<file path="src/rtl/des_f_sbox_sequencer.sv">
// DES round f-function sequencer: expands R, mixes in the subkey, addresses the
// eight external S-box ROMs, then permutes their outputs onto a valid/ready port.
module des_f_sbox_sequencer #(
  parameter int ROM_LATENCY = 1
) (
  input  logic        clk,
  input  logic        rstn,
  input  logic        in_valid,
  output logic        in_ready,
  input  logic [31:0] r_in,
  input  logic [47:0] subkey_in,
  output logic [15:0] sbox_row,
  output logic [31:0] sbox_col,
  input  logic [31:0] sbox_dout,
  output logic        out_valid,
  input  logic        out_ready,
  output logic [31:0] f_out
);

  typedef enum logic [1:0] {IDLE, ADDR, OUT} state_t;

  localparam logic [2:0] CNT_INIT = 3'(ROM_LATENCY);

  state_t      state;
  logic [2:0]  cnt;
  logic [47:0] x;

  // Vector bit 31 is DES bit 1, so DES bit n lives at index 32-n.
  function automatic logic [47:0] expand(input logic [31:0] r);
    return {r[0],  r[31:27],
            r[28:23], r[24:19], r[20:15], r[16:11],
            r[12:7],  r[8:3],
            r[4:0],  r[31]};
  endfunction

  function automatic logic [31:0] permute(input logic [31:0] s);
    return {s[16], s[25], s[12], s[11], s[3],  s[20], s[4],  s[15],
            s[31], s[17], s[9],  s[6],  s[27], s[14], s[1],  s[22],
            s[30], s[24], s[8],  s[18], s[0],  s[5],  s[29], s[23],
            s[13], s[19], s[2],  s[26], s[10], s[21], s[28], s[7]};
  endfunction

  // ROM addresses come only from the registered x, never from r_in directly.
  for (genvar g = 0; g < 8; g++) begin : g_addr
    assign sbox_row[15-2*g -: 2] = {x[47-6*g], x[42-6*g]};
    assign sbox_col[31-4*g -: 4] = x[46-6*g -: 4];
  end

  always_ff @(posedge clk or negedge rstn) begin
    if (!rstn) begin
      state     <= IDLE;
      cnt       <= '0;
      x         <= '0;
      f_out     <= '0;
      out_valid <= 1'b0;
      in_ready  <= 1'b0;
    end else begin
      case (state)
        IDLE: begin
          in_ready <= 1'b1;
          if (in_valid && in_ready) begin
            x        <= expand(r_in) ^ subkey_in;
            cnt      <= CNT_INIT;
            in_ready <= 1'b0;
            state    <= ADDR;
          end
        end
        // cnt counts the ROM read latency down; dout is valid once it hits zero.
        ADDR: begin
          if (cnt != 3'd0) begin
            cnt <= cnt - 3'd1;
          end else begin
            f_out     <= permute(sbox_dout);
            out_valid <= 1'b1;
            state     <= OUT;
          end
        end
        OUT: begin
          if (out_ready) begin
            out_valid <= 1'b0;
            in_ready  <= 1'b1;
            state     <= IDLE;
          end
        end
        default: state <= IDLE;
      endcase
    end
  end

endmodule

</file>
<file path="config.mk">
export PLATFORM = asap7
export DESIGN_NAME = des_f_sbox_sequencer
export DESIGN_NICKNAME = d
export VERILOG_FILES = /design/src/rtl/des_f_sbox_sequencer.sv
export SDC_FILE = /design/constraint.sdc
export NUM_CORES = 1
export LEC_CHECK = 0
export BUFFER_PORTS_ARGS = -buffer_cell BUFx2_ASAP7_75t_R
export CORE_MARGIN = 2
export CORE_UTILIZATION = 30
export CORNER = BC
export DETAILED_ROUTE_END_ITERATION = 16
export PLACE_DENSITY = 0.6
export SLEW_MARGIN = 20
export SYNTH_ARGS = -nofsm -noshare
export SYNTH_HDL_FRONTEND = slang
export SYNTH_SLANG_ARGS = --single-unit
export TNS_END_PERCENT = 100
</file>
<file path="constraint.sdc">
# times in ps, capacitances in fF
create_clock -name clk -period 265 [get_ports clk]
set_input_delay 53 -clock clk [delete_from_list [all_inputs] [get_ports clk]]
set_output_delay 53 -clock clk [all_outputs]
set_load 3 [all_outputs]
</file>
==> run metrics, run 1 <==
peak supply drop around 5700 uV; # rows between 50 and 60; RSZ-0062 raised after global routing false; element type at the critical path end primary output; fillcell total 1122; Max stage delay cell, worst path DFFASRHQNx1; PnR Total Power 2730 uW; DR pass1 iterations 4; Post-CTS Resized 0; Synth warnings 1; DPL Wire Length 1.37 mm; FF-to-FF End f_out[4]; Reg2Reg Setup Slack ~75 ps; global-route wire length before repair 2.69 mm; syn avg cell area 0.154 um^2; core area ~220 um^2; most frequent cells in the layout 199 x BUFx2, 87 x INVx1, 87 x DFFASRHQNx1, 87 x TIEHIx1, 80 x AND4x1; height of the die 19.1 um; Initial Util just over 30%; Syn Std Cell Area about 68 um^2; Hold Buf Count CTS 0; register area about 33 um^2; Worst Tran Pin Value approximately 110 ps; placed cells slightly above 800; logic gate share of total power 52.2%; Inserted Clock Buffers 9; Post-Syn Instances between 400 and 500; Final Hold Viols 0; # nets final 828; global route total overflow 0; IO Count slightly below 200; switching power 1140 uW; Area growth syn-to-layout 30.6%; internal power between 1500 and 2000 uW; Clock Power Share 11.6%; Worst R2R Start state[0]; Max FO, Critical Path 10; Multi-input gate area around 27 um^2; worst min path class primary input to asynchronous set/reset pin; placed cell area 86.8 um^2; Die Area around 360 um^2; die width 19.1 um; CTS root buf BUFx4; GRT Total Usage under 10%; register area share after synthesis roughly 49%; pin count of the biggest net entering global routing 50; CTS Sinks 87; total number of vias 4988; Leak 0.0441 uW; critical path class flip-flop to primary output; share of post-route cells with drive strength above 1 between 40% and 50%; PortBufs 197; gpl congestion 0.537; setup TNS 0 ps; Layout Cells excl Fill 827; fmax 4890 MHz; WL final around 1.8 mm; sw frac between 40% and 50%; Crit path arrival time 151 ps; worst reg2reg path depth 2; DRC Markers 0; CTS tree built; PD cells 30700 nW/um^2; Distinct cells, synth 27; worst path cell trace INVx1, BUFx2; Clock Skews 3.03 ps; max_cap viols 0; Setup crit start kind flip-flop; Final Critical Period 204 ps; initial DRC count 94; max-slew violation count 0; vias in the first global route ~4700; # diodes 0; later-pin clock latency in the skew report 48 ps; relative slew slack between 60% and 70%; vias per inst 6.03; number of synthesized register bits 87; Antenna Nets Post-Route 0; fin area 88.7 um^2; CTS HTree Levels 3; Clock transition at path regs 20 ps; Max Buffers Root-to-Sink 2; fin crit share 77.1%; post-CTS setup buffers 0; Slowest Stage Delay on Critical Path 45 ps; register share of total power approximately 36%; Crit path required time 212 ps; commonest non-fill, non-tap cell in the layout BUFx2; outcome complete, no violations; Final setup viols 0; Avg WL per Cell 2.14 um
-- final cells by class --
cell class	count	area share (%)
sequential	87	37.2
timing repair buffer	209	17.6
tie	87	4.29
clock buffer	13	1.66
tap	110	3.61
clock inverter	3	0.559
multi-input combinational	230	30.7
inverter	88	4.39
-- critical path, delay by kind of cell (launching register included) --
family,cells,cell delay (ps)
buffers and inverters,2,56
DFF,1,45
-- through the flow --
step | hold WS (ps) | util [%] | worst slack (ps)
after floorplan | 36.1 | - | 108
after global placement | 38.4 | 39.1 | 80.1
after detailed placement | 38.5 | 39.1 | 79.2
after CTS | 17.6 | 39.9 | 56.5
after global routing | 18.3 | 39.9 | 49.4
final | 16.5 | 39.9 | 60.6
-- worst max path at each step --
stage                  start  endpoint  slack [ps]
floorplan           state[0]     x[38]         108
global route        in_ready  in_ready          49
CTS                 in_ready  in_ready          56
detailed placement  in_valid     x[36]          79
global placement    in_valid     x[36]          80
finish              in_ready  in_ready          61
-- logic make-up (layout without fill, tap and decap cells) --
| group | after synthesis | in the layout | share of synthesized area [%] |
|---|---|---|---|
| AND/OR/NAND/NOR | 92 | 92 | 14.0 |
| AO/OA/AOI/OAI | 90 | 90 | 14.8 |
| flip-flops | 87 | 87 | 48.5 |
| XOR/XNOR | 48 | 48 | 11.3 |
| buffers and inverters | 122 | 313 | 11.3 |
| other | 1 | 87 | 0.0644 |
-- per-layer routing --
metal | track usage (%) | up-vias | wire length [um] | part of all wire, %
M1 | - | 1920 | - | -
M2 | 12.4 | 2639 | 694 | 39
M3 | 10.1 | 306 | 737 | 42
M4 | 3.54 | 123 | 202 | 11
M5 | 2.66 | 0 | 132 | 7.5
M6 | 0 | 0 | 0 | 0
M7 | 0 | - | 0 | 0
-- cells in the mapped netlist, drive strengths merged --
library cell  instances  area, um^2
OA31                  1       0.219
OR2                   1      0.0875
TIEHI                 1      0.0437
AO21                 33        3.30
OR3                   2       0.175
OAI21                 2       0.233
OAI22                 1       0.146
OA21                  3       0.306
AOI21                48        5.60
AND2                  1       0.146
OA211                 2       0.233
AND3                  3       0.379
INV                  88        3.89
BUF                  34        3.82
OR4                   2       0.219
XNOR2                48        7.70
NAND2                 3       0.321
AND4                 80        8.16
DFFASRHQN            87        33.0
-- registers in the layout (all words and copies together) (netlist names) --
name,cells
x,48
f_out,32
cnt,3
state,2
in_ready,1
out_valid,1
-- power by group through the flow --
stage               combinational [uW]  clock, uW  sequential, uW
floorplan                         1130          0             988
global placement                  1440          0            1010
detailed placement                1450          0            1000
CTS                               1450        325             990
global route                      1500        337            1000
finish                            1420        316             988
Note: power is estimated with default switching activity, not from simulation.
==> run 2, diff against run 1 <==
--- a/config.mk
+++ b/config.mk
@@ -5,6 +5,7 @@
 export SDC_FILE = /design/constraint.sdc
 export NUM_CORES = 1
 export LEC_CHECK = 0
+export ABC_AREA = 1
 export BUFFER_PORTS_ARGS = -buffer_cell BUFx2_ASAP7_75t_R
 export CORE_MARGIN = 2
 export CORE_UTILIZATION = 30
==> constraint.sdc (replaced) <==
# times in ps, capacitances in fF
create_clock -name clk -period 200 [get_ports clk]
set_input_delay 40 -clock clk [delete_from_list [all_inputs] [get_ports clk]]
set_output_delay 40 -clock clk [all_outputs]
set_load 3 [all_outputs]
==> run 2 against run 1 <==
- worst setup slack lost 40 ps
- via count hardly changed
- wire length decreased by 3.7%
- largest power group unchanged
- synthesized area increased by 2.4%
- global-route usage decreased by 0.26 points
- synthesized cell count up 15%
- combinational power grew 42%
- power up 37%
- critical path depth rose by 3
- clock power rose by 34%
- die area up 1.9%
==> run metrics, run 2 <==
Syn Std Cell Area 69.6 um^2 (+2.4%); Yosys top cell area share 47.4% (-1.1 points); Crit path arrival time 217 ps (+66 ps); largest reg by FF count x; pin count of the biggest net entering global routing 41 (-18%); commonest cells in the netlist 120 x INVx1, 87 x DFFASRHQNx1, 75 x NAND2x1; core area 225 um^2 (+1.4%); PD cells 40400 nW/um^2 (+31%); synth top area cells DFFASRHQNx1 47%, XOR2x2 11%, NAND2x1 9.4%, INVx1 7.5%, NOR2x1 6.5%; max_cap viols 0 (unchanged); Inserted Clock Buffers 9 (unchanged); CTS root buf BUFx4; Clock transition at path regs 22 ps (about the same); worst min path class primary input to flip-flop; Yosys top cell by area DFFASRHQNx1; register area share after synthesis 47.4% (-1.1 points); Antenna Nets Post-Route 0 (unchanged); Max Buffers Root-to-Sink 2 (unchanged); global route total overflow 0 (unchanged); top layer in use M5; vias per inst 5.50 (-8.8%); Final Critical Period 179 ps; later-pin clock latency in the skew report 49 ps (about the same); outcome complete, no violations; IO Count 198 (unchanged); setup TNS 0 ps (unchanged); RSZ-0062 raised after global routing false; commonest non-fill, non-tap cell in the layout BUFx2; Worst R2R Start state[1]; element type at the critical path end flip-flop; Clock Skews 3.36 ps (+0.323 ps); Synth warnings 1 (unchanged); max reg flops 48 (unchanged); Largest regs x x48, f_out x32, cnt x3; # nets final 909 (+9.8%); CTS tree built; fmax 5580 MHz; logic gate share of total power 53.9% (+1.7 points); Setup crit start kind flip-flop; Crit path required time 238 ps (+26 ps); Avg WL per Cell 1.87 um (-12%); DR pass1 iterations 3 (-1); PortBufs 197 (unchanged); Distinct cells, synth 24 (-11%); switching power 1580 uW (+39%); fin crit share 89.6%; syn avg cell area 0.138 um^2 (-11%); initial DRC count 88 (-6.4%); placed cell area 90.2 um^2 (+4.0%); Leak 0.0452 uW (+2.6%); DPL Wire Length 1.37 mm (-0.14%); Clock Power Share 11.4% (-0.2 points); most frequent cells in the layout 198 x BUFx2, 120 x INVx1, 87 x DFFASRHQNx1, 87 x TIEHIx1, 75 x NAND2x1; share of post-route cells with drive strength above 1 37.3% (-6.5 points); WL final 1.70 mm (-3.7%); Area growth syn-to-layout 32.9%; Final setup viols 0 (unchanged); register share of total power 34.8% (-1.4 points); DRC Markers 0 (unchanged); total number of vias 4992 (+0.080%); Hold Buf Count CTS 1 (+1); global-route wire length before repair 2.55 mm (-5.2%); CTS HTree Levels 3 (unchanged); count leader, synth INVx1; hold path start sbox_dout[2]; M3 Routed Length 700 um (-5.0%); Worst Tran Pin Value 84.2 ps (-29.5 ps); Post-Syn Instances 504 (+15%); height of the die 19.2 um (+0.93%); M4 WL 211 um (+4.5%); post-layout util 41.0% (+1.1 points); critical path class flip-flop to flip-flop; worst reg2reg path depth 5 (+3); Post-CTS Resized 0 (unchanged); fin area 92.5 um^2 (+4.2%); vias in the first global route 4624 (-2.2%); gpl congestion 0.525 (-2.3%); Die Area 370 um^2 (+1.9%); Max FO, Critical Path 40 (+30); CTS Sinks 87 (unchanged); Hold Path Cell Cnt 4; relative slew slack 73.7% (+9.2 points); M2 wire length 612 um (-12%); Setup crit start state[1]; Initial Util 30.9% (+0.28 points); post-CTS setup buffers 0 (unchanged); sw frac 42.4% (+0.54 points); die width 19.2 um (+0.93%); GRT Total Usage 5.53% (-0.26 points); number of synthesized register bits 87 (unchanged); # diodes 0 (unchanged); Final Hold Viols 0 (unchanged); max-slew violation count 0 (unchanged); Primary FF master, synth DFFASRHQNx1; ys async rst share 100% (unchanged); # rows 55 (unchanged); peak supply drop 7670 uV (+35%); internal power 2150 uW (+36%)
[run 2: changes by cell type after synthesis, moves of 45 or more]
cell	delta
AND4x1	-80
AOI21x1	-45
NAND2x1	+73
NOR2x1	+52
XNOR2x2	-48
XOR2x2	+48
[run 2: worst paths after layout]
check,slack (ps),to
worst min register to register,50,f_out[9]
worst max-delay path,21,x[37]
max in group asynchronous,132,x[21]
min in group asynchronous,9,out_valid
worst min-delay path,7,f_out[5]
worst max register to register,21,x[37]
[run 2: critical path, stage by stage (launching register included)]
cell and delay [ps]:
DFFASRHQNx1 63, NAND2x2 21, NOR2x2 16, BUFx6f 27, NOR2x1 13, AO21x2 14
[run 2: cells by family (layout without fill, tap and decap cells)]
group	after synthesis	after routing	share of synthesized area, %
buffers and inverters	145	353	11.4
other	1	87	0.0629
xor gates and xnor gates	48	48	11.1
AOI/OAI and AO/OA	56	56	7.59
and+or+nand+nor	167	167	22.5
DFF	87	87	47.4
[run 2: area by class of cell]
cell class,count,area (um^2)
clock buffer,10,1.15
clock inverter,6,1.02
fill,1200,133
inverter,123,5.44
multi-input combinational,271,28.6
sequential,87,33.0
tap,110,3.21
tie,87,3.81
timing repair buffer,214,16.2
[run 2: through the flow]
step	setup WS, ps	power [uW]	cells	hold slack [ps]
after floorplan	34.6	2810	590	23.1
after global placement	29.7	3360	891	49.4
after detailed placement	28.0	3360	891	49.4
after CTS	24.0	3780	908	4.51
after global routing	15.4	3900	908	3.24
final	20.7	3740	908	7.32
[run 2: per-layer routing]
metal / track usage (%) / vias up
M1: - / 1982
M2: 11.3 / 2580
M3: 9.44 / 307
M4: 3.41 / 123
M5: 3.48 / 0
M6: 0 / 0
M7: 0 / -
[run 2: power groups by stage]
stage	sequential, uW	combinational (uW)	clock (uW)
after CTS	1300	2050	437
after floorplan	1300	1510	0
final	1300	2010	425
after global routing	1320	2120	457
after global placement	1320	2040	0
after detailed placement	1320	2040	0
==> run 3, diff against run 2 <==
--- a/config.mk
+++ b/config.mk
@@ -7,12 +7,13 @@
 export LEC_CHECK = 0
 export ABC_AREA = 1
 export BUFFER_PORTS_ARGS = -buffer_cell BUFx2_ASAP7_75t_R
+export CORE_ASPECT_RATIO = 1.1
 export CORE_MARGIN = 2
-export CORE_UTILIZATION = 30
+export CORE_UTILIZATION = 50
 export CORNER = BC
 export DETAILED_ROUTE_END_ITERATION = 16
-export PLACE_DENSITY = 0.6
-export SLEW_MARGIN = 20
+export PLACE_DENSITY = 0.86
+export SLEW_MARGIN = 0
 export SYNTH_ARGS = -nofsm -noshare
 export SYNTH_HDL_FRONTEND = slang
 export SYNTH_SLANG_ARGS = --single-unit
==> run 3 against run 2 <==
- power down 0.13%
- sequential share of layout area rose by 0.33 points
- cell area fell by 0.91%
- non-clock buffer count grew 1
- clock skew decreased by 0.65 ps
- worst setup slack worse by 4.1 ps
- hold slack improved by 2.0 ps
- largest power group unchanged
==> run metrics, run 3 (synthesis results as in run 2) <==
Worst Tran Pin Value 74.0 ps (-10.2 ps); Leak 0.0454 uW (+0.40%); worst reg2reg path depth 5 (unchanged); fmax 5450 MHz (-2.2%); Clock transition at path regs 19 ps (-2 ps); global route total overflow 0 (unchanged); CTS tree built; height of the die 16.4 um (-15%); max-slew violation count 0 (unchanged); max reg flops 48 (unchanged); fin crit share 91.7% (+2.0 points); Setup crit start kind flip-flop; Worst R2R Start state[1]; PD cells 40700 nW/um^2 (+0.79%); pin count of the biggest net entering global routing 34 (-17%); # nets final 910 (+0.11%); Crit path required time 235 ps (-3 ps); Clock Skews 2.70 ps (-0.653 ps); M4 WL 235 um (+11%); vias per inst 5.72 (+4.0%); M2 wire length 507 um (-17%); Setup crit start state[1]; # rows 45 (-18%); Final setup viols 0 (unchanged); Max FO, Critical Path 24 (-40%); outcome complete, no violations; Avg WL per Cell 1.81 um (-3.2%); Largest regs x x48, f_out x32, cnt x3; peak supply drop 18800 uV (+140%); global-route wire length before repair 2.54 mm (-0.59%); critical path class flip-flop to flip-flop; initial DRC count 140 (+59%); fillcell total 727 (-39%); die width 15.2 um (-21%); gpl congestion 0.547 (+4.2%); CTS Sinks 87 (unchanged); post-CTS setup buffers 0 (unchanged); relative slew slack 76.9% (+3.2 points); IO Count 198 (unchanged); Antenna Nets Post-Route 0 (unchanged); commonest non-fill, non-tap cell in the layout BUFx2; PortBufs 197 (unchanged); Final Hold Viols 0 (unchanged); DRC Markers 0 (unchanged); M3 Routed Length 717 um (+2.4%); later-pin clock latency in the skew report 47 ps (-2 ps); Area growth syn-to-layout 31.7%; total number of vias 5083 (+1.8%); RSZ-0062 raised after global routing false; element type at the critical path end flip-flop; worst min path class primary input to asynchronous set/reset pin; Post-CTS Resized 0 (unchanged); Inserted Clock Buffers 9 (unchanged); DR pass1 iterations 3 (unchanged); Initial Util 51.2% (+20 points); CTS root buf BUFx4; FF-to-FF End x[30]; post-layout util 67.5% (+26 points); Crit path arrival time 218 ps (about the same); CTS HTree Levels 3 (unchanged); largest reg by FF count x; WL final 1.61 mm (-5.2%); core area 136 um^2 (-40%); Final Critical Period 183 ps (+4.09 ps); vias in the first global route 5087 (+10%); most frequent cells in the layout 200 x BUFx2, 120 x INVx1, 87 x DFFASRHQNx1, 87 x TIEHIx1, 75 x NAND2x1; max_cap viols 0 (unchanged); GRT Total Usage 7.92% (+2.4 points); Die Area 250 um^2 (-32%); # diodes 0 (unchanged); setup TNS 0 ps (unchanged); end point of the critical path x[30]; Reg2Reg Setup Slack 17 ps (-4 ps); share of post-route cells with drive strength above 1 37.4% (+0.078 points); DPL Wire Length 1.37 mm (-0.49%); Max Buffers Root-to-Sink 2 (unchanged)
[run 3: changes by cell type in the layout (fill, tap and decap cells not counted)]
cell / delta
BUFx6f: +3
BUFx2: +2
BUFx3: -2
CKINVDCx5p33: -1
CKINVDCx6p67: -1
[run 3: area by class of cell]
type | instances | area (um^2) | area share [%]
timing repair buffer | 215 | 16.5 | 18.0
clock inverter | 4 | 0.350 | 0.382
tie | 87 | 3.81 | 4.15
sequential | 87 | 33.0 | 36.0
clock buffer | 12 | 1.30 | 1.42
inverter | 123 | 5.44 | 5.94
tap | 90 | 2.62 | 2.86
multi-input combinational | 271 | 28.6 | 31.2
[run 3: stage by stage]
stage	setup slack (ps)	power [uW]	hold slack [ps]	std cells	instance area (um^2)
2_1_floorplan	34.6	2810	23.1	590	73.3
3_3_place_gp	23.9	3340	48.4	872	89.9
3_5_place_dp	21.1	3370	49.3	872	89.9
4_1_cts	17.1	3760	8.50	889	91.6
5_1_grt	9.89	3880	7.01	889	91.6
6_report	16.6	3730	9.33	889	91.6
[run 3: report_power, final]
group	internal [uW]	leakage [uW]	switching, uW
registers	1110	0.00998	196
clock network	167	0.00126	226
logic	892	0.0342	1140
[run 3: worst max-delay path, cell delays in order (launching register included)]
cell and delay [ps]:
DFFASRHQNx1 63, NAND2x2 21, NOR2x2 27, BUFx6f 30, NOR2x1 11, AO21x2 14
[run 3: worst min path at each step]
stage                end  cells after the start  slack [ps]
2_1_floorplan     cnt[0]                      0          23
3_3_place_gp   out_valid                      3          48
3_5_place_dp   f_out[29]                      3          49
4_1_cts        f_out[20]                      4           9
5_1_grt        f_out[19]                      4           7
6_report       f_out[13]                      2           9
[run 3: per-layer routing]
layer,up-vias,track usage [%],share of wire [%]
M7,-,0,0
M6,0,0,0
M5,0,4.14,9.4
M4,108,4.73,15
M3,414,15.0,44
M2,2577,15.3,31
M1,1984,-,-
[run 3: timing repair]
action / in CTS / in global routing
endpoints found under the hold margin: 6 / 0
endpoints found under the setup margin: 0 / 0
hold buffers: 1 / 0
